**config.mk**
```make
export PLATFORM = ihp-sg13g2
export DESIGN_NAME = serial_word_feeder
export DESIGN_NICKNAME = d
export VERILOG_FILES = /design/src/rtl/serial_pkg.sv /design/src/rtl/word_hold_buf.sv /design/src/rtl/serial_word_feeder.sv
export SDC_FILE = /design/constraint.sdc
export NUM_CORES = 1
export LEC_CHECK = 0
export ABC_AREA = 0
export BUFFER_PORTS_ARGS = -buffer_cell sg13g2_buf_4
export CELL_PAD_IN_SITES_DETAIL_PLACEMENT = 1
export CELL_PAD_IN_SITES_GLOBAL_PLACEMENT = 2
export CORE_UTILIZATION = 42
export DETAILED_ROUTE_END_ITERATION = 6
export PLACE_DENSITY = 0.86
export RECOVER_POWER = 25
export SETUP_SLACK_MARGIN = 0.5
export SYNTH_ARGS = -nofsm -noshare
export SYNTH_HDL_FRONTEND = slang
export SYNTH_SLANG_ARGS = --single-unit
```
**constraint.sdc**
```tcl
create_clock -name clk -period 1.7 [get_ports clk]
set_input_delay 0.34 -clock clk [delete_from_list [all_inputs] [get_ports clk]]
set_output_delay 0.34 -clock clk [all_outputs]
set_load 0.01 [all_outputs]
```
**src/rtl/serial_pkg.sv**
```systemverilog
// Shared types and helpers for the serial word feeder.
package serial_pkg;

    typedef enum logic [1:0] {
        ST_IDLE   = 2'd0,
        ST_SHIFT  = 2'd1,
        ST_PARITY = 2'd2
    } state_t;

    localparam int DEFAULT_WIDTH = 8;

    function automatic int cnt_w(input int width);
        return $clog2(width);
    endfunction

endpackage

```
**src/rtl/word_hold_buf.sv**
```systemverilog
// Single-entry holding register for the feeder; the full flag gates din_ready.
module word_hold_buf #(
    parameter int WIDTH = 8
) (
    input  logic             clk,
    input  logic             rst,
    input  logic             i_load,
    input  logic             i_unload,
    input  logic [WIDTH-1:0] i_data,
    output logic [WIDTH-1:0] o_data,
    output logic             o_full,
    output logic             o_ready
);

    logic [WIDTH-1:0] r_data;
    logic             r_full;

    // load needs ready (empty) and unload needs full, so they never coincide
    always_ff @(posedge clk or posedge rst) begin
        if (rst) begin
            r_data <= '0;
            r_full <= 1'b0;
        end else if (i_load) begin
            r_data <= i_data;
            r_full <= 1'b1;
        end else if (i_unload) begin
            r_full <= 1'b0;
        end
    end

    assign o_data  = r_data;
    assign o_full  = r_full;
    assign o_ready = !r_full && !rst;

endmodule

```
**src/rtl/serial_word_feeder.sv**
```systemverilog
// Parallel-to-serial feeder: buffers up to two words and streams one bit per clock.
// Optional odd-parity trailer bit when SERIAL_FEEDER_PARITY_EN is defined.
module serial_word_feeder
    import serial_pkg::*;
#(
    parameter int WIDTH     = DEFAULT_WIDTH,
    parameter bit MSB_FIRST = 1'b1
) (
    input  logic             clk,
    input  logic             rst,
    input  logic [WIDTH-1:0] din,
    input  logic             din_valid,
    output logic             din_ready,
    output logic             data_out,
    output logic             bit_valid,
    output logic             word_done
);

    localparam int             CW   = cnt_w(WIDTH);
    localparam logic [CW-1:0]  LAST = CW'(WIDTH - 1);

    state_t           r_state, w_nxt_state;
    logic [WIDTH-1:0] r_shift, w_nxt_shift, w_shifted, w_hold_data, w_load_word;
    logic [CW-1:0]    r_cnt, w_nxt_cnt;
    logic             r_data_out, r_bit_valid, r_word_done;
    logic             w_nxt_data, w_nxt_done;
    logic             w_acc, w_word_end, w_direct, w_hold_wr, w_hold_rd;
    logic             w_hold_full, w_ready, w_load;
`ifdef SERIAL_FEEDER_PARITY_EN
    logic             r_par, w_nxt_par;
`endif

    word_hold_buf #(.WIDTH(WIDTH)) u_hold (
        .clk      (clk),
        .rst      (rst),
        .i_load   (w_hold_wr),
        .i_unload (w_hold_rd),
        .i_data   (din),
        .o_data   (w_hold_data),
        .o_full   (w_hold_full),
        .o_ready  (w_ready)
    );

    assign din_ready = w_ready;
    assign w_acc     = din_valid && w_ready;

`ifdef SERIAL_FEEDER_PARITY_EN
    assign w_word_end = (r_state == ST_PARITY);
`else
    assign w_word_end = (r_state == ST_SHIFT) && (r_cnt == LAST);
`endif

    // An accepted word bypasses the holding register only when the shifter frees up this edge
    assign w_direct    = (r_state == ST_IDLE) || (w_word_end && !w_hold_full);
    assign w_hold_wr   = w_acc && !w_direct;
    assign w_hold_rd   = w_word_end && w_hold_full;
    assign w_load      = w_hold_rd || (w_acc && w_direct);
    assign w_load_word = w_hold_rd ? w_hold_data : din;
    assign w_shifted   = MSB_FIRST ? {r_shift[WIDTH-2:0], 1'b0} : {1'b0, r_shift[WIDTH-1:1]};

    always_comb begin
        w_nxt_state = r_state;
        w_nxt_shift = r_shift;
        w_nxt_cnt   = r_cnt;
`ifdef SERIAL_FEEDER_PARITY_EN
        w_nxt_par   = r_par;
`endif
        case (r_state)
            ST_SHIFT: begin
                w_nxt_shift = w_shifted;
                w_nxt_cnt   = r_cnt + CW'(1);
                if (r_cnt == LAST) begin
                    w_nxt_cnt = '0;
`ifdef SERIAL_FEEDER_PARITY_EN
                    w_nxt_state = ST_PARITY;
`else
                    w_nxt_state = ST_IDLE;
`endif
                end
            end
            ST_PARITY: w_nxt_state = ST_IDLE;
            default: ;
        endcase
        if (w_load) begin
            w_nxt_shift = w_load_word;
            w_nxt_cnt   = '0;
            w_nxt_state = ST_SHIFT;
`ifdef SERIAL_FEEDER_PARITY_EN
            w_nxt_par   = ~^w_load_word;
`endif
        end
    end

    always_comb begin
        w_nxt_data = 1'b0;
        case (w_nxt_state)
            ST_SHIFT:  w_nxt_data = MSB_FIRST ? w_nxt_shift[WIDTH-1] : w_nxt_shift[0];
`ifdef SERIAL_FEEDER_PARITY_EN
            ST_PARITY: w_nxt_data = w_nxt_par;
`endif
            default:   w_nxt_data = 1'b0;
        endcase
`ifdef SERIAL_FEEDER_PARITY_EN
        w_nxt_done = (w_nxt_state == ST_PARITY);
`else
        w_nxt_done = (w_nxt_state == ST_SHIFT) && (w_nxt_cnt == LAST);
`endif
    end

    always_ff @(posedge clk or posedge rst) begin
        if (rst) begin
            r_state     <= ST_IDLE;
            r_shift     <= '0;
            r_cnt       <= '0;
            r_data_out  <= 1'b0;
            r_bit_valid <= 1'b0;
            r_word_done <= 1'b0;
        end else begin
            r_state     <= w_nxt_state;
            r_shift     <= w_nxt_shift;
            r_cnt       <= w_nxt_cnt;
            r_data_out  <= w_nxt_data;
            r_bit_valid <= (w_nxt_state != ST_IDLE);
            r_word_done <= w_nxt_done;
        end
    end

`ifdef SERIAL_FEEDER_PARITY_EN
    always_ff @(posedge clk or posedge rst) begin
        if (rst) r_par <= 1'b0;
        else     r_par <= w_nxt_par;
    end
`endif

    assign data_out  = r_data_out;
    assign bit_valid = r_bit_valid;
    assign word_done = r_word_done;

endmodule

```
**ihp-sg13g2_excerpts/config.mk**
```make
# Some lines of ihp-sg13g2/config.mk
# A value set with ?= is a default, which the design's own settings replace.
export DONT_USE_CELLS += \
sg13g2_lgcp_1 \
sg13g2_sighold \
sg13g2_slgcp_1 \
sg13g2_dfrbp_2
export IO_PLACER_V ?= Metal2
export IO_PLACER_H ?= Metal3
export CORE_MARGIN ?= 17.5
export PLACE_DENSITY ?= 0.65
export MIN_ROUTING_LAYER    ?= Metal2
export MAX_ROUTING_LAYER    ?= Metal5
```
**ihp-sg13g2_excerpts/tech.lef**
```lef
# Some lines of ihp-sg13g2/lef/sg13g2_tech.lef
LAYER Metal1
  TYPE ROUTING ;
  DIRECTION HORIZONTAL ;
  PITCH 0.42 ;
  WIDTH 0.16 ;
END Metal1
LAYER Metal2
  TYPE ROUTING ;
  DIRECTION VERTICAL ;
  PITCH 0.48 ;
  WIDTH 0.20 ;
END Metal2
LAYER Metal3
  TYPE ROUTING ;
  DIRECTION HORIZONTAL ;
  PITCH 0.42 ;
  WIDTH 0.20 ;
END Metal3
LAYER Metal4
  TYPE ROUTING ;
  DIRECTION VERTICAL ;
  PITCH 0.48 ;
  WIDTH 0.20 ;
END Metal4
LAYER Metal5
  TYPE ROUTING ;
  DIRECTION HORIZONTAL ;
  PITCH 0.42 ;
  WIDTH 0.20 ;
END Metal5
# Some lines of ihp-sg13g2/lef/sg13g2_stdcell.lef
SITE CoreSite
  CLASS CORE ;
  SIZE 0.48 BY 3.78 ;
END CoreSite
```
**ihp-sg13g2_excerpts/setRC.tcl**
```tcl
# Some lines of ihp-sg13g2/setRC.tcl
# Resistance in kohm and capacitance in pF, per um of wire. Final timing uses extracted values instead.
set_layer_rc -layer Metal2 -resistance 2.53519E-03 -capacitance 1.69121E-04
set_layer_rc -layer Metal3 -resistance 1.54329E-03 -capacitance 1.82832E-04
set_layer_rc -layer Metal4 -resistance 6.31424E-04 -capacitance 1.66454E-04
set_layer_rc -layer Metal5 -resistance 6.84051E-04 -capacitance 8.57431E-05
set_wire_rc -signal -resistance 2.07259E-03 -capacitance 1.73072E-04
set_wire_rc -clock -resistance 2.48603E-03 -capacitance 1.44812E-04
```
**ihp-sg13g2_excerpts/cells.lib**
```liberty
/* Parts of the Liberty data used for synthesis and timing (excerpt, values as in the source). It
   holds, for a selection of cell families, the type with the most total area after synthesis of the
   first run. It also covers part of the worst setup path after layout of the first run. Some of
   that path's arcs have their delay table, with only the index points near the path's slews and
   loads. Where several tables fit an arc's edges, the slowest sets its delay; tables that set no
   delay on this path are left out. The other tables are samples, cut to their first index points.
   Everything else is left out. */
/* ihp-sg13g2/lib/sg13g2_stdcell_typ_1p20V_25C.lib */
library (sg13g2_stdcell_typ_1p20V_25C) {
  delay_model : table_lookup;
  capacitive_load_unit (1,pf);
  leakage_power_unit : "1pW";
  time_unit : "1ns";
  voltage_unit : "1V";
  nom_temperature : 25;
  nom_voltage : 1.2;
  operating_conditions (sg13g2_stdcell_typ_1p20V_25C) {
    process : 1;
    temperature : 25;
    voltage : 1.2;
  }
  power_lut_template (POWER_7x7ds1) {
    variable_1 : input_transition_time;
    variable_2 : total_output_net_capacitance;
  }
  lu_table_template (TIMING_DELAY_7x7ds1) {
    variable_1 : input_net_transition;
    variable_2 : total_output_net_capacitance;
  }
  power_lut_template (passive_POWER_7x1ds1) {
    variable_1 : input_transition_time;
  }
  cell (sg13g2_a21oi_2) {
    area : 14.5152;
    pin (Y) {
      direction : "output";
      function : "!((A1*A2)+B1)";
      timing () {
        related_pin : "A2";
        timing_sense : negative_unate;
        timing_type : combinational;
        cell_fall (TIMING_DELAY_7x7ds1) {
          index_1 ("0.0966, 0.174");
          index_2 ("0.001, 0.0468, 0.078");
          values ( \
            "0.0687005, 0.175312, 0.239961", \
            "0.0866366, 0.20758, 0.274904" \
          );
        }
      }
    }
    pin (A1) {
      direction : "input";
      capacitance : 0.00581304;
      rise_capacitance : 0.00575811;
      fall_capacitance : 0.00586796;
    }
    pin (A2) {
      direction : "input";
      capacitance : 0.00608028;
      rise_capacitance : 0.00617136;
      fall_capacitance : 0.0059892;
    }
    pin (B1) {
      direction : "input";
      capacitance : 0.00564011;
      rise_capacitance : 0.00578165;
      fall_capacitance : 0.00549856;
    }
  }
  cell (sg13g2_a221oi_1) {
    area : 14.5152;
    cell_leakage_power : 157.856;
    pin (Y) {
      direction : "output";
      function : "!((A1*A2)+(B1*B2)+C1)";
      timing () {
        related_pin : "C1";
        timing_sense : negative_unate;
        timing_type : combinational;
        when : "(!A1 * !A2 * B1 * !B2)";
        cell_rise (TIMING_DELAY_7x7ds1) {
          index_1 ("0.0966, 0.174");
          index_2 ("0.001, 0.0234, 0.039");
          values ( \
            "0.0892334, 0.26018, 0.37449", \
            "0.109292, 0.292247, 0.406441" \
          );
        }
      }
      internal_power () {
        related_pin : "C1";
        rise_power (POWER_7x7ds1) {
          index_1 ("0.0186, 0.0966");
          index_2 ("0.001, 0.0234, 0.039");
          values ( \
            "0.00379407, 0.00411218, 0.00411324", \
            "0.0036482, 0.00386888, 0.00390409" \
          );
        }
      }
    }
    pin (A1) {
      direction : "input";
      capacitance : 0.00296655;
      rise_capacitance : 0.00294125;
      fall_capacitance : 0.00299185;
    }
    pin (A2) {
      direction : "input";
      capacitance : 0.00300247;
      rise_capacitance : 0.00305076;
      fall_capacitance : 0.00295419;
    }
    pin (B1) {
      direction : "input";
      capacitance : 0.00292453;
      rise_capacitance : 0.00291621;
      fall_capacitance : 0.00293285;
    }
    pin (B2) {
      direction : "input";
      capacitance : 0.00302059;
      rise_capacitance : 0.00308525;
      fall_capacitance : 0.00295594;
    }
    pin (C1) {
      direction : "input";
      capacitance : 0.0028559;
      rise_capacitance : 0.00293337;
      fall_capacitance : 0.00277843;
    }
  }
  cell (sg13g2_a22oi_1) {
    area : 10.8486;
    pin (Y) {
      direction : "output";
      function : "!((A1*A2)+(B1*B2))";
      timing () {
        related_pin : "B1";
        timing_sense : negative_unate;
        timing_type : combinational;
        when : "(A1 * !A2)";
        cell_fall (TIMING_DELAY_7x7ds1) {
          index_1 ("0.0966, 0.174");
          index_2 ("0.001, 0.0234, 0.039");
          values ( \
            "0.0650739, 0.169775, 0.234439", \
            "0.0807496, 0.201356, 0.269038" \
          );
        }
      }
    }
    pin (A1) {
      direction : "input";
      capacitance : 0.00310361;
      rise_capacitance : 0.00308057;
      fall_capacitance : 0.00312665;
    }
    pin (A2) {
      direction : "input";
      capacitance : 0.00309569;
      rise_capacitance : 0.00314706;
      fall_capacitance : 0.00304433;
    }
    pin (B1) {
      direction : "input";
      capacitance : 0.00303787;
      rise_capacitance : 0.00317505;
      fall_capacitance : 0.0029007;
    }
    pin (B2) {
      direction : "input";
      capacitance : 0.00301539;
      rise_capacitance : 0.00307879;
      fall_capacitance : 0.002952;
    }
  }
  cell (sg13g2_buf_1) {
    area : 7.2576;
    pin (X) {
      direction : "output";
      function : "A";
      timing () {
        related_pin : "A";
        timing_sense : positive_unate;
        timing_type : combinational;
        cell_fall (TIMING_DELAY_7x7ds1) {
          index_1 ("0.0186, 0.0966");
          index_2 ("0.001, 0.0234, 0.039");
          values ( \
            "0.0526983, 0.107891, 0.142774", \
            "0.0854813, 0.142136, 0.177085" \
          );
        }
      }
    }
    pin (A) {
      direction : "input";
      capacitance : 0.00226339;
      rise_capacitance : 0.00229273;
      fall_capacitance : 0.00223405;
    }
  }
  cell (sg13g2_dfrbpq_1) {
    area : 48.9888;
    cell_leakage_power : 510.516;
    pin (Q) {
      direction : "output";
      function : "IQ";
    }
    pin (CLK) {
      direction : "input";
      capacitance : 0.00276968;
      rise_capacitance : 0.00296935;
      fall_capacitance : 0.00253673;
      internal_power () {
        rise_power (passive_POWER_7x1ds1) {
          index_1 ("0.0186, 0.0966, 0.174");
          values ( \
            "0.0110468, 0.0106605, 0.0106869" \
          );
        }
      }
    }
    pin (D) {
      direction : "input";
      capacitance : 0.00141962;
      rise_capacitance : 0.00140953;
      fall_capacitance : 0.00142972;
    }
    pin (RESET_B) {
      direction : "input";
      capacitance : 0.00508666;
      rise_capacitance : 0.00509659;
      fall_capacitance : 0.00507838;
    }
    ff (IQ,IQN) {
      clear : "RESET_B'";
      clocked_on : "CLK";
      next_state : "D";
    }
  }
  cell (sg13g2_dlygate4sd2_1) {
    area : 14.5152;
    pin (X) {
      direction : "output";
      function : "A";
      timing () {
        related_pin : "A";
        timing_sense : positive_unate;
        timing_type : combinational;
        cell_fall (TIMING_DELAY_7x7ds1) {
          index_1 ("0.0186, 0.0966");
          index_2 ("0.001, 0.0234");
          values ( \
            "0.189468, 0.251529", \
            "0.230811, 0.292912" \
          );
        }
      }
    }
    pin (A) {
      direction : "input";
      capacitance : 0.00148265;
      rise_capacitance : 0.00146765;
      fall_capacitance : 0.00149766;
    }
  }
  cell (sg13g2_mux2_1) {
    area : 18.144;
    cell_leakage_power : 246.339;
    pin (X) {
      direction : "output";
      function : "(!S*A0)+(S*A1)";
    }
    pin (A0) {
      direction : "input";
      capacitance : 0.00278055;
      rise_capacitance : 0.00282301;
      fall_capacitance : 0.00273808;
    }
    pin (A1) {
      direction : "input";
      capacitance : 0.00288461;
      rise_capacitance : 0.0029269;
      fall_capacitance : 0.00284232;
    }
    pin (S) {
      direction : "input";
      capacitance : 0.00505031;
      rise_capacitance : 0.00509659;
      fall_capacitance : 0.00500403;
    }
  }
  cell (sg13g2_nand2_1) {
    area : 7.2576;
    cell_leakage_power : 81.2456;
    pin (Y) {
      direction : "output";
      function : "!(A*B)";
    }
    pin (A) {
      direction : "input";
      capacitance : 0.00288593;
      rise_capacitance : 0.00292764;
      fall_capacitance : 0.00284422;
    }
    pin (B) {
      direction : "input";
      capacitance : 0.00297812;
      rise_capacitance : 0.00309603;
      fall_capacitance : 0.0028602;
    }
  }
  cell (sg13g2_nor2_2) {
    area : 10.8864;
    pin (Y) {
      direction : "output";
      function : "!(A+B)";
      timing () {
        related_pin : "B";
        timing_sense : negative_unate;
        timing_type : combinational;
        cell_rise (TIMING_DELAY_7x7ds1) {
          index_1 ("0.0186, 0.0966");
          index_2 ("0.001, 0.0234, 0.039");
          values ( \
            "0.0310609, 0.0993172, 0.144975", \
            "0.0515849, 0.133242, 0.179925" \
          );
        }
      }
    }
    pin (A) {
      direction : "input";
      capacitance : 0.00580332;
      rise_capacitance : 0.0057576;
      fall_capacitance : 0.00584904;
    }
    pin (B) {
      direction : "input";
      capacitance : 0.00560432;
      rise_capacitance : 0.00575112;
      fall_capacitance : 0.00545751;
    }
  }
  cell (sg13g2_o21ai_1) {
    area : 9.072;
    cell_leakage_power : 126.64;
    pin (Y) {
      direction : "output";
      function : "!((A1+A2)*B1)";
    }
    pin (A1) {
      direction : "input";
      capacitance : 0.00337155;
      rise_capacitance : 0.00346418;
      fall_capacitance : 0.00327892;
    }
    pin (A2) {
      direction : "input";
      capacitance : 0.0033406;
      rise_capacitance : 0.00352754;
      fall_capacitance : 0.00315366;
    }
    pin (B1) {
      direction : "input";
      capacitance : 0.00320963;
      rise_capacitance : 0.00329962;
      fall_capacitance : 0.00311964;
    }
  }
  cell (sg13g2_or2_2) {
    area : 10.8864;
    pin (X) {
      direction : "output";
      function : "(A+B)";
      timing () {
        related_pin : "B";
        timing_sense : positive_unate;
        timing_type : combinational;
        cell_fall (TIMING_DELAY_7x7ds1) {
          index_1 ("0.0186, 0.0966, 0.174");
          index_2 ("0.001, 0.0468");
          values ( \
            "0.114227, 0.192783", \
            "0.148559, 0.22736", \
            "0.176515, 0.256731" \
          );
        }
      }
    }
    pin (A) {
      direction : "input";
      capacitance : 0.00245609;
      rise_capacitance : 0.00244437;
      fall_capacitance : 0.00246782;
    }
    pin (B) {
      direction : "input";
      capacitance : 0.00228363;
      rise_capacitance : 0.00233603;
      fall_capacitance : 0.00223122;
    }
  }
}
```
After elaboration in Yosys (flattened, before gate mapping)

Cells that the tools add are included.

Output and inout port bits: 4
Bits in registers: 25

Eq/ne operators: 5
Mux-type cells: 12
Add/subtract/negate cells: 1
Reductions and logical operators: 17

Operators with widths:

| cell                | count |
|---|---|
| $mux 8              | 3 |
| $mux 3              | 3 |
| $logic_and 1x1->1   | 8 |
| $eq 3x3->1 const B  | 2 |
| $reduce_bool 2->1   | 3 |
| $eq 2x1->1 const B  | 2 |
| $mux 2              | 2 |
| $pmux 2 s2          | 1 |
| $add 3x1->3 const B | 1 |
| $logic_not 1->1     | 3 |
| $mux 1              | 3 |
| $eq 2x2->1 const B  | 1 |
| $logic_not 2->1     | 1 |
| $logic_or 1x1->1    | 2 |

Logic depth before layout (Yosys ltp)

Gate-level depths: netlist of the first run.

Depth in word-level cells: 9
Depth in mapped cells: 7
Mapped depth without buffers: 5

Hierarchy

Synthesis of the first run repeated with hierarchy kept, for this count alone.

Cell total of the unflattened synthesis: 108
Area total of the unflattened synthesis: 2091.8 um2

By module, submodules not included:

| module             | times used | area an instance (um2) | cells an instance | seq. area each (um2) |
|---|---|---|---|---|
| serial_word_feeder | 1          | 1429.5                 | 86                | 734.8 |
| word_hold_buf      | 1          | 662.3                  | 22                | 440.9 |

Worst setup path after synthesis of the first run

Ideal clock, no wire load.

Path kind: input port to flip-flop
Start: input rst
End: register r_shift[2]
Slack: 0.521 ns
Arrival time: 1.052 ns
Required time: 1.573 ns
Cell stages on the path: 6
Cell sequence: nor2_1 -> a21oi_1 -> or2_2 -> buf_2 -> a221oi_1 -> a22oi_1

Cells in the longest elaborated chain, start to end: 6
Elaborated cells between the ends (all ways): 7
Classes of those cells: mux: 1; reduce/logical: 6

Ends and longest elaborated chain:

| what                                               | line                      | RTL |
|---|---|---|
| from (decl)                                        | serial_word_feeder.sv:10  | `input logic rst,` |
| $logic_not 1->1 *                                  | word_hold_buf.sv:33       | `assign o_ready = !r_full && !rst;` |
| $logic_and 1x1->1 *                                | word_hold_buf.sv:33       |  |
| $logic_and 1x1->1 *                                | serial_word_feeder.sv:45  | `assign w_acc = din_valid && w_ready;` |
| $logic_and 1x1->1 *                                | serial_word_feeder.sv:57  | `assign w_load = w_hold_rd \|\| (w_acc && w_direct);` |
| $logic_or 1x1->1 *                                 | serial_word_feeder.sv:57  |  |
| $mux 8 / $reduce_bool 2->1 (equally long branches) | n/a                       |  |
| to (signal assigned)                               | serial_word_feeder.sv:120 | `r_shift <= w_nxt_shift;` |
| to (decl)                                          | serial_word_feeder.sv:23  | `logic [WIDTH-1:0] r_shift, w_nxt_shift, w_shifted, w_hold_data, w_load_word;` |

Mark *: on every way between the ends. The rest lies on a longest branch, timed or not.
A chain may end at the register's enable or synchronous reset.

Final worst setup path of the first run

Same ends and word-level chain as after synthesis.

Cells and area after synthesis of the first run, for the excerpt's cell types

Cells by type:

| library cell                  | count | area (um2) |
|---|---|---|
| dfrbpq_1                      | 24    | 1175.7 |
| a221oi_1                      | 8     | 116.1 |
| mux2_1                        | 6     | 108.9 |
| o21ai_1                       | 12    | 108.9 |
| nand2_1                       | 13    | 94.3 |
| a22oi_1                       | 3     | 32.5 |
| or2_2                         | 1     | 10.9 |
| types not in the excerpt (21) | 49    | 504.4 |
| all cells                     | 116   | 2151.8 |

Slew, load and delay along the final worst setup path of the first run

Loads are pin plus wire capacitance. Wire resistance can move a delay away from a plain table lookup.

Path kind: input port to flip-flop
Input arrival: 0.3400 ns

Arcs:

| library cell  | pins    | edge in and out | input wire delay (ns) | input slew (ns) | output load (pF) | arc delay (ns) |
|---|---|---|---|---|---|---|
| dlygate4sd2_1 | A -> X  | fall -> fall    | 0.0000                | 0.0001          | 0.0102           | 0.2052 |
| nor2_2        | B -> Y  | fall -> rise    | 0.0001                | 0.0452          | 0.0197           | 0.0988 |
| a21oi_2       | A2 -> Y | rise -> fall    | 0.0002                | 0.0990          | 0.0191           | 0.1113 |
| or2_2         | B -> X  | fall -> fall    | 0.0001                | 0.0774          | 0.0089           | 0.1537 |
| buf_1         | A -> X  | fall -> fall    | 0.0001                | 0.0415          | 0.0327           | 0.1387 |
| a221oi_1      | C1 -> Y | fall -> rise    | 0.0002                | 0.1068          | 0.0058           | 0.1292 |
| a22oi_1       | B1 -> Y | rise -> fall    | 0.0000                | 0.1396          | 0.0038           | 0.0882 |

Arrival time: 1.2660 ns
Required time: 1.7676 ns
Slack: 0.5015 ns

==> impl_metrics.json, run 1 <==
{
  "coreArea_um2": 4830,
  "cts-root-buf": "buf_4",
  "die_width_um": 107,
  "dp_hpwl_um": 3110,
  "clock_skew_ns": 0.00306,
  "drt-initial-drc-count": 116,
  "drv_fanout": 0,
  "switching_share": 0.259,
  "gp_congestion": 0.472,
  "timing.fmax_mhz": 834,
  "area_growth_pct": 17.4,
  "relSlewSlack": 0.916,
  "min_path_cells": 2,
  "cp_num_buf_inv": 2,
  "path_max_fanout": 8,
  "grt_pass1_vias": 1017,
  "grt-ovfl-total": 0,
  "clk_latency_ns": 0.19,
  "synthCells": 116,
  "worst_setup_path_end_kind": "flop",
  "rrSetupSlack_ns": 0.59,
  "drt-metal2-wl_um": 2400,
  "path_class": "input pin to flop",
  "firstDrtPassIters": 4,
  "track_usage": 0.0549,
  "yosysSeqAreaShare": 0.546,
  "start_kind": "input pin",
  "path_depth": 7,
  "max_stage_delay_ns": 0.21,
  "start_util": 0.445,
  "synth_cell_type_count": 28,
  "die_area_um2": 11400,
  "fin_crit_ns": 1.20,
  "p_comb_frac": 0.298,
  "internal_power_mw": 1.52,
  "required_ns": 1.77,
  "top_layer_used": "Metal4",
  "cts_tree": "built",
  "cp-startpoint": "rst",
  "power.density_nw_per_um2": 812,
  "fp.dieH_um": 107,
  "dr_wl_metal4_um": 84,
  "holdWs_ns": 0.297,
  "drt-vias-per-instance": 6.32,
  "io_pins": 15,
  "synth_fp_nets": 127,
  "grt_antenna_before_repair": 0,
  "worstPathArrival_ns": 1.27,
  "diodes": 0,
  "ir_drop_mv": 8.59,
  "metal3_length_um": 1610,
  "cts.clk_slew.worst_paths_ns": 0.04,
  "seqPwrFrac": 0.592,
  "path_cells": "dlygate4sd2_1 -> nor2_2 -> a21oi_2 -> or2_2 -> buf_1 -> a221oi_1 -> a22oi_1",
  "maxCapViolCount": 0,
  "hold_class": "flop to flop",
  "tightest_slew_ns": 0.210,
  "yosys_warnings": 1,
  "finalHoldViolCount": 0,
  "drc": 0,
  "status": "finished, final reports clean",
  "reg2reg_from": "r_cnt[0]",
  "power_leakage_nw": 146,
  "cts.htree.levels": 2,
  "grt_pass1_wl_um": 6620,
  "clkSinkCount": 24,
  "setup_viol": 0,
  "p_switching_mw": 0.531,
  "syn_area_um2": 2150,
  "ant_nets": 0,
  "p_clk_frac": 0.110,
  "ys_ff_latch": 24,
  "io_buffers": 14,
  "row_count": 18,
  "wire_per_inst_um": 27.0,
  "fin_setup_tns_ns": 0,
  "crit_family": "buffers and inverters",
  "cts_buffers": 5,
  "grt_start_max_net_pins": 9,
  "reg2regPathDepth": 6,
  "hp-start": "r_shift[3]",
  "cts_hold_buf": 0,
  "placed_area_um2": 2340,
  "final_max_slew_viol_count": 0,
  "nWellTaps": 0,
  "period_share": 0.705,
  "vias": 961,
  "totalWireLength_um": 4100,
  "clk_path_buf_depth": 2,
  "crit_slowest_cell": "dlygate4sd2_1",
  "postLayoutCellArea_um2": 2530,
  "layout-drive-gt1-share": 0.224,
  "fin_nets": 165,
  "rsz0062_at_grt": "false",
  "syn_area_per_cell_um2": 18.6
}
-- tightest hold or removal path, delay by kind of cell (launching register included) --
kind,cells,cell delay [ns]
flops,1,0.19
compound gates,1,0.04
simple gates,1,0.04
-- cell usage after synthesis, drive strengths merged --
cell type  instances  area [um^2]
nor4               4         43.5
dfrbpq            24         1180
nor3               5         52.6
a221oi             8          116
nand2b             3         32.7
nor2b              2         21.8
or2                2         20.0
mux2               6          109
nor2               5         36.3
a21o               2         25.4
nand2             14          105
a22oi              3         32.5
nand3              2         18.1
and3               2         25.4
buf                5         87.1
and2               3         27.2
o21ai             12          109
inv                8         43.5
xor2               1         14.5
a21oi              3         27.2
xnor2              2         29.0
-- power by group through the flow --
| stage | combinational, mW | clock (mW) | sequential (mW) |
|---|---|---|---|
| final | 0.610 | 0.226 | 1.21 |
| after floorplan | 0.397 | 0 | 1.19 |
| after CTS | 0.566 | 0.229 | 1.21 |
| after global placement | 0.531 | 0 | 1.21 |
| after global routing | 0.687 | 0.248 | 1.24 |
| after detailed placement | 0.549 | 0 | 1.22 |
-- final cells by class --
class	instances	area [um^2]
Timing Repair Buffer	36	368
Multi-Input combinational cell	79	862
Sequential cell	24	1180
Inverter	8	43.5
Fill cell	314	2310
Clock buffer	5	72.6
-- metrics by stage --
step / std cells / power (mW) / setup WS [ns] / util
2_1_floorplan: 116 / 1.59 / 0.521 / -
3_3_place_gp: 134 / 1.74 / 0.358 / 0.483
3_5_place_dp: 134 / 1.77 / 0.335 / 0.483
4_1_cts: 141 / 2.01 / 0.501 / 0.503
5_1_grt: 152 / 2.17 / 0.435 / 0.523
6_report: 152 / 2.05 / 0.502 / 0.523
-- metal layers --
layer   vias to the layer above  global-route usage
Metal1                      508                   -
Metal2                      436               0.148
Metal3                       17              0.0801
Metal4                        0                   0
Metal5                        -                   0
-- state kept, by name, indices dropped and copies added (netlist names) --
| signal | count |
|---|---|
| bit_valid | 1 |
| data_out | 1 |
| r_cnt | 3 |
| r_shift | 8 |
| r_state | 1 |
| u_hold.o_data | 8 |
| u_hold.o_full | 1 |
| word_done | 1 |
-- placed cells by master (no fill, tap or decap), types with 3 or more instances in the layout --
cell / n
a221oi_1: 8
o21ai_1: 12
mux2_1: 6
nand2_1: 12
buf_2: 3
a22oi_1: 3
buf_1: 19
nor4_1: 4
inv_1: 8
nor2_1: 4
buf_4: 18
nor3_1: 4
dfrbpq_1: 22
-- what timing repair did --
action,4_1_cts,5_1_grt
pin swaps,2,3
resized for setup,4,6
setup buffers,2,11
setup endpoints to repair,14,16
-- worst paths after layout --
kind	to
min reg2reg	r_shift[3]
min	r_shift[3]
max in group asynchronous	u_hold.o_data[6]
max reg2reg	r_shift[2]
min in group asynchronous	r_cnt[2]
max	r_shift[2]
-- cell families after synthesis --
group,after synthesis,share of synthesized area
xor+xnor,3,0.0202
buf+inv,13,0.0607
flops,24,0.546
simple gates,42,0.178
mux,6,0.0506
compound gates,28,0.144
Power figures use the tool's default switching activity.
==> run 2, diff against run 1 <==
Settings changed: ABC_AREA 0 to 1, CORE_UTILIZATION 42 to 37, PLACE_DENSITY 0.86 to 0.8.
Clock period 1.7 ns to 1.2 ns, I/O delays scaled along.
==> impl_metrics.json, run 2 <==
{
  "synthCells": 148,
  "postLayoutCellArea_um2": 2940,
  "clkSinkCount": 24,
  "syn_area_per_cell_um2": 15.4,
  "hold_class": "input pin to flop",
  "cts.htree.levels": 2,
  "metal3_length_um": 2020,
  "power_leakage_nw": 182,
  "cts.clk_slew.worst_paths_ns": 0.05,
  "min_path_cells": 3,
  "placed_area_um2": 2490,
  "cts_hold_buf": 0,
  "yosysSeqAreaShare": 0.517,
  "cts-root-buf": "buf_4",
  "total_power_mw": 3.22,
  "nWellTaps": 0,
  "grt_start_max_net_pins": 9,
  "start_util": 0.387,
  "dr_wl_metal4_um": 138,
  "tightest_slew_ns": 0.224,
  "gp_congestion": 0.464,
  "ys_ff_latch": 24,
  "hp-start": "din[0]",
  "nFillCells": 414,
  "yosys_warnings": 1,
  "dp_hpwl_um": 3110,
  "vias": 1155,
  "diodes": 0,
  "worstPathArrival_ns": 1.12,
  "reg2reg_from": "r_cnt[1]",
  "yosysMostFrequentCell": "nand2_1",
  "path_max_fanout": 8,
  "drc": 0,
  "hold_path_end": "u_hold.o_data[0]",
  "totalWireLength_um": 4960,
  "fp.dieH_um": 113,
  "final_max_slew_viol_count": 0,
  "clock_skew_ns": 0.00786,
  "clk_path_buf_depth": 2,
  "period_share": 0.873,
  "grt_pass1_wl_um": 7340,
  "drv_fanout": 0,
  "synth_fp_nets": 159,
  "relSlewSlack": 0.911,
  "path_class": "flop to flop",
  "synthTopCellsByCount": "41 x nand2_1, 24 x dfrbpq_1, 17 x nand3_1",
  "grt-ovfl-total": 0,
  "syn_area_um2": 2270,
  "cts_buffers": 5,
  "ys.flop_type": "dfrbpq_1",
  "drt-initial-drc-count": 58,
  "timing.fmax_mhz": 955,
  "io_pins": 15,
  "fin_ws_ns": 0.152,
  "die_area_um2": 12900,
  "grt_antenna_before_repair": 0,
  "layout_common_cells": "30 x nand2_1, 24 x buf_1, 18 x dfrbpq_1",
  "fin_cells": 199,
  "required_ns": 1.28,
  "track_usage": 0.0530,
  "coreArea_um2": 5880,
  "pre_cts_slack_ns": 0.0628,
  "ir_drop_mv": 6.36,
  "start_kind": "flop",
  "finalHoldViolCount": 0,
  "final_core_util": 0.500,
  "worst_setup_path_end_kind": "flop",
  "die_width_um": 113,
  "drt-vias-per-instance": 5.80,
  "holdWs_ns": 0.224,
  "dpl.cell_count": 168,
  "drt-metal2-wl_um": 2800,
  "fin_nets": 209,
  "yosys-top-cells-area": "dfrbpq_1 52%, nand2_1 13%, nand3_1 6.8%",
  "io_buffers": 14,
  "rsz0062_at_grt": "true",
  "regToRegEndpoint": "r_shift[0]",
  "synth_cell_type_count": 20,
  "ant_nets": 0,
  "yosysTopAreaCellShare": 0.517,
  "clk_latency_ns": 0.20,
  "grt_pass1_vias": 1202,
  "yosys.area.top_type": "dfrbpq_1",
  "status": "finished, final reports clean",
  "row_count": 20,
  "firstDrtPassIters": 7,
  "layout-drive-gt1-share": 0.332,
  "power.density_nw_per_um2": 1100,
  "maxCapViolCount": 0,
  "reg2regPathDepth": 7,
  "wire_per_inst_um": 24.9,
  "fin_setup_tns_ns": 0,
  "layout_commonest_cell": "nand2_1",
  "cts_tree": "built",
  "fin_crit_ns": 1.05,
  "setup_viol": 0,
  "rrSetupSlack_ns": 0.15,
  "area_growth_pct": 29.2
}
run 2: area by class of cell:
| type | count | area [um^2] | area share |
|---|---|---|---|
| sequential | 24 | 1190 | 0.404 |
| timing repair buffer | 50 | 577 | 0.196 |
| inverter | 17 | 105 | 0.0358 |
| clock buffer | 8 | 94.3 | 0.0321 |
| multi-input combinational | 100 | 974 | 0.332 |
run 2: routing by layer:
metal / track usage / up-vias / share of wire
Metal1: - / 596 / -
Metal2: 0.130 / 534 / 0.56
Metal3: 0.0868 / 21 / 0.41
Metal4: 0 / 4 / 0.028
Metal5: 0 / - / 0.0012
run 2: timing repair:
| item | CTS | global route |
|---|---|---|
| setup buffers | 18 | 5 |
| pin swaps | 7 | 9 |
| gates resized for setup | 26 | 16 |
| endpoints found under the hold margin | 0 | 0 |
| endpoints found under the setup margin | 27 | 27 |
run 2: cell families after synthesis:
kind of cell	count (synthesis)	share of synthesized area
AO/OA/AOI/OAI	7	0.0279
XOR/XNOR	2	0.0128
buffers and inverters	24	0.0862
flip-flops	24	0.517
multiplexers	6	0.0479
AND/OR/NAND/NOR	85	0.308
run 2: worst max path at each step:
stage / from / endpoint / slack, ns / cells past startpoint
floorplan: r_state[1] / r_shift[0] / 0.21 / 9
global placement: rst / data_out / 0.09 / 9
detailed placement: rst / data_out / 0.06 / 9
CTS: r_state[1] / r_shift[0] / 0.24 / 8
global route: r_cnt[1] / r_shift[5] / 0.08 / 8
finish: r_cnt[1] / r_shift[0] / 0.15 / 7
run 2: power breakdown:
group          internal [mW]  switching (mW)
clock network          0.182           0.186
registers               1.57           0.120
logic                  0.581           0.583
total                   2.33           0.889
run 2: critical path, cell delays in order, from the launching register on:
cell      delay, ns
dfrbpq_2       0.20
nand2_2        0.07
nor2_2         0.08
nand3_1        0.17
buf_2          0.17
o21ai_1        0.13
nand2_1        0.07
o21ai_1        0.04
==> run 3, diff against run 2 <==
Settings changed: CORE_UTILIZATION 37 to 40, PLACE_DENSITY 0.8 to 0.86, SYNTH_HIERARCHICAL set to 1.
Clock period 1.2 ns to 1.3 ns, I/O delays scaled along.
==> impl_metrics.json, run 3 <==
{
  "gp_congestion": 0.467,
  "yosys.area.top_type": "dfrbpq_1",
  "final_max_slew_viol_count": 0,
  "cts-root-buf": "buf_4",
  "synth_comb_area_leader": "simple AND/OR/NAND/NOR gates",
  "worst_setup_path_end_kind": "flop",
  "ir_drop_mv": 10.0,
  "hold_class": "input pin to flop",
  "clk_path_buf_depth": 2,
  "grt_start_max_net_pins": 9,
  "fp.dieH_um": 113,
  "path_cells": "inv_4 -> nand2_2 -> nor2_2 -> nand3_1 -> buf_1 -> buf_2 -> o21ai_1 -> nand2_1 -> o21ai_1",
  "clock_skew_ns": 0.00646,
  "yosysSeqAreaShare": 0.479,
  "synthTopCellsByCount": "47 x nand2_1, 24 x dfrbpq_1, 18 x inv_1, 18 x nand2_2, 16 x nand3_1",
  "worstPathArrival_ns": 1.15,
  "fin_cells": 223,
  "rrSetupSlack_ns": 0.21,
  "path_class": "flop to flop",
  "yosysMostFrequentCell": "nand2_1",
  "status": "finished, final reports clean",
  "grt_pass1_vias": 1336,
  "io_pins": 15,
  "hp-start": "din[7]",
  "cts_hold_buf": 0,
  "power.density_nw_per_um2": 971,
  "syn_area_per_cell_um2": 14.8,
  "regToRegEndpoint": "r_shift[0]",
  "synth_mux_area_frac": 0,
  "fin_nets": 234,
  "max_stage_delay_ns": 0.21,
  "dp_hpwl_um": 3530,
  "syn_area_um2": 2450,
  "synth_xor_xnor_area_share": 0.0118,
  "nWellTaps": 0,
  "row_count": 20,
  "setup_viol": 0,
  "layout_common_cells": "39 x nand2_2, 26 x nand2_1, 26 x buf_1",
  "crit_slowest_cell": "dfrbpq_2",
  "grt_antenna_before_repair": 0,
  "synth_cell_type_count": 21,
  "crit_path_frequent_cell": "o21ai_1",
  "io_buffers": 14,
  "final_core_util": 0.545,
  "fin_crit_ns": 1.09,
  "clkSinkCount": 24,
  "synthCells": 166,
  "maxCapViolCount": 0,
  "ys_ff_latch": 24,
  "relSlewSlack": 0.906,
  "path_max_fanout": 3,
  "grt_pass1_wl_um": 8340,
  "yosysTopAreaCellShare": 0.479,
  "layout-drive-gt1-share": 0.435,
  "totalWireLength_um": 5540,
  "pre_cts_slack_ns": 0.107,
  "tightest_slew_ns": 0.236,
  "drv_fanout": 0,
  "timing.fmax_mhz": 915,
  "grt-ovfl-total": 0,
  "start_util": 0.418,
  "diodes": 0,
  "synth_fp_nets": 177,
  "coreArea_um2": 5880,
  "drc": 0,
  "reg2reg_from": "r_state[1]",
  "firstDrtPassIters": 4,
  "area_growth_pct": 30.5,
  "die_area_um2": 12800,
  "synth-simple-area-share": 0.370,
  "cts_tree": "built",
  "fin_ws_ns": 0.207,
  "cts.htree.levels": 2,
  "start_kind": "flop",
  "ant_nets": 0,
  "dpl.cell_count": 188,
  "min_path_cells": 3,
  "wire_per_inst_um": 24.9,
  "cts.clk_slew.worst_paths_ns": 0.05,
  "holdWs_ns": 0.233,
  "hold_path_end": "u_hold/o_data[7]",
  "track_usage": 0.0611,
  "ys.flop_type": "dfrbpq_1",
  "synth_compound_area_frac": 0.0259,
  "yosys_warnings": 4,
  "yosys-top-cells-area": "dfrbpq_1 48%, nand2_1 14%, nand2_2 8.0%",
  "rsz0062_at_grt": "true",
  "drt-initial-drc-count": 125,
  "vias": 1263,
  "fin_setup_tns_ns": 0,
  "cts_buffers": 5,
  "reg2regPathDepth": 9,
  "period_share": 0.840,
  "required_ns": 1.36,
  "power_leakage_nw": 165,
  "die_width_um": 113,
  "layout_commonest_cell": "nand2_2",
  "clk_latency_ns": 0.20,
  "drt-vias-per-instance": 5.66,
  "finalHoldViolCount": 0
}
## run 3: changes by cell type after synthesis
cell	previous run	this run
a21oi_1	3	4
buf_16	0	1
buf_2	2	1
inv_1	16	18
inv_16	0	1
mux2_1	6	0
nand2_1	41	47
nand2_2	2	18
nand3_1	17	16
o21ai_1	4	3
## run 3: kinds of logic after synthesis
kind of cell	after synthesis
buffers and inverters	27
DFF	24
and+or+nand+nor	106
AOI/OAI and AO/OA	7
xor gates and xnor gates	2
## run 3: worst max path at each step
stage,from,to,slack [ns],cells past startpoint
finish,r_state[1],r_shift[0],0.21,9
global route,r_state[1],r_shift[0],0.15,9
CTS,r_state[1],r_shift[0],0.27,9
detailed placement,r_state[1],data_out,0.11,10
global placement,rst,u_hold/o_data[7],0.15,8
floorplan,r_state[1],r_shift[0],0.30,9
## run 3: final cells by class
cell class / count / area, um^2
multi-input combinational: 115 / 1110
sequential: 24 / 1190
inverter: 20 / 151
timing repair buffer: 57 / 671
clock buffer: 7 / 87.1
fill: 419 / 2670
## run 3: report_power, final
group | total [mW] | internal (mW) | switching (mW)
Sequential | 1.56 | 1.44 | 0.112
Clock | 0.328 | 0.159 | 0.168
Combinational | 1.23 | 0.576 | 0.650
Total | 3.11 | 2.18 | 0.930
## run 3: per-stage QoR
| stage | area (um^2) | power [mW] |
|---|---|---|
| after floorplan | 2470 | 2.19 |
| after global placement | 2660 | 2.37 |
| after detailed placement | 2660 | 2.41 |
| after CTS | 3040 | 2.94 |
| after global routing | 3200 | 3.29 |
| final | 3200 | 3.11 |
## run 3: critical path, delay by kind of cell (launching register included)
kind	cells	cell delay [ns]
AO/OA/AOI/OAI	2	0.16
buffers and inverters	3	0.23
flip-flops	1	0.21
AND/OR/NAND/NOR	4	0.38
## run 3: timing repair
action                                  4_1_cts  5_1_grt
pin swaps                                     8       17
endpoints found under the setup margin       23       25
setup buffers                                19        9
resized for setup                            41       21
## run 3: metal layers
metal / GRT usage / vias to the layer above / wire (um)
Metal2: 0.167 / 585 / 3220
Metal1: - / 652 / -
Metal3: 0.0874 / 26 / 2130
Metal5: 0 / - / 0
Metal4: 0 / 0 / 191
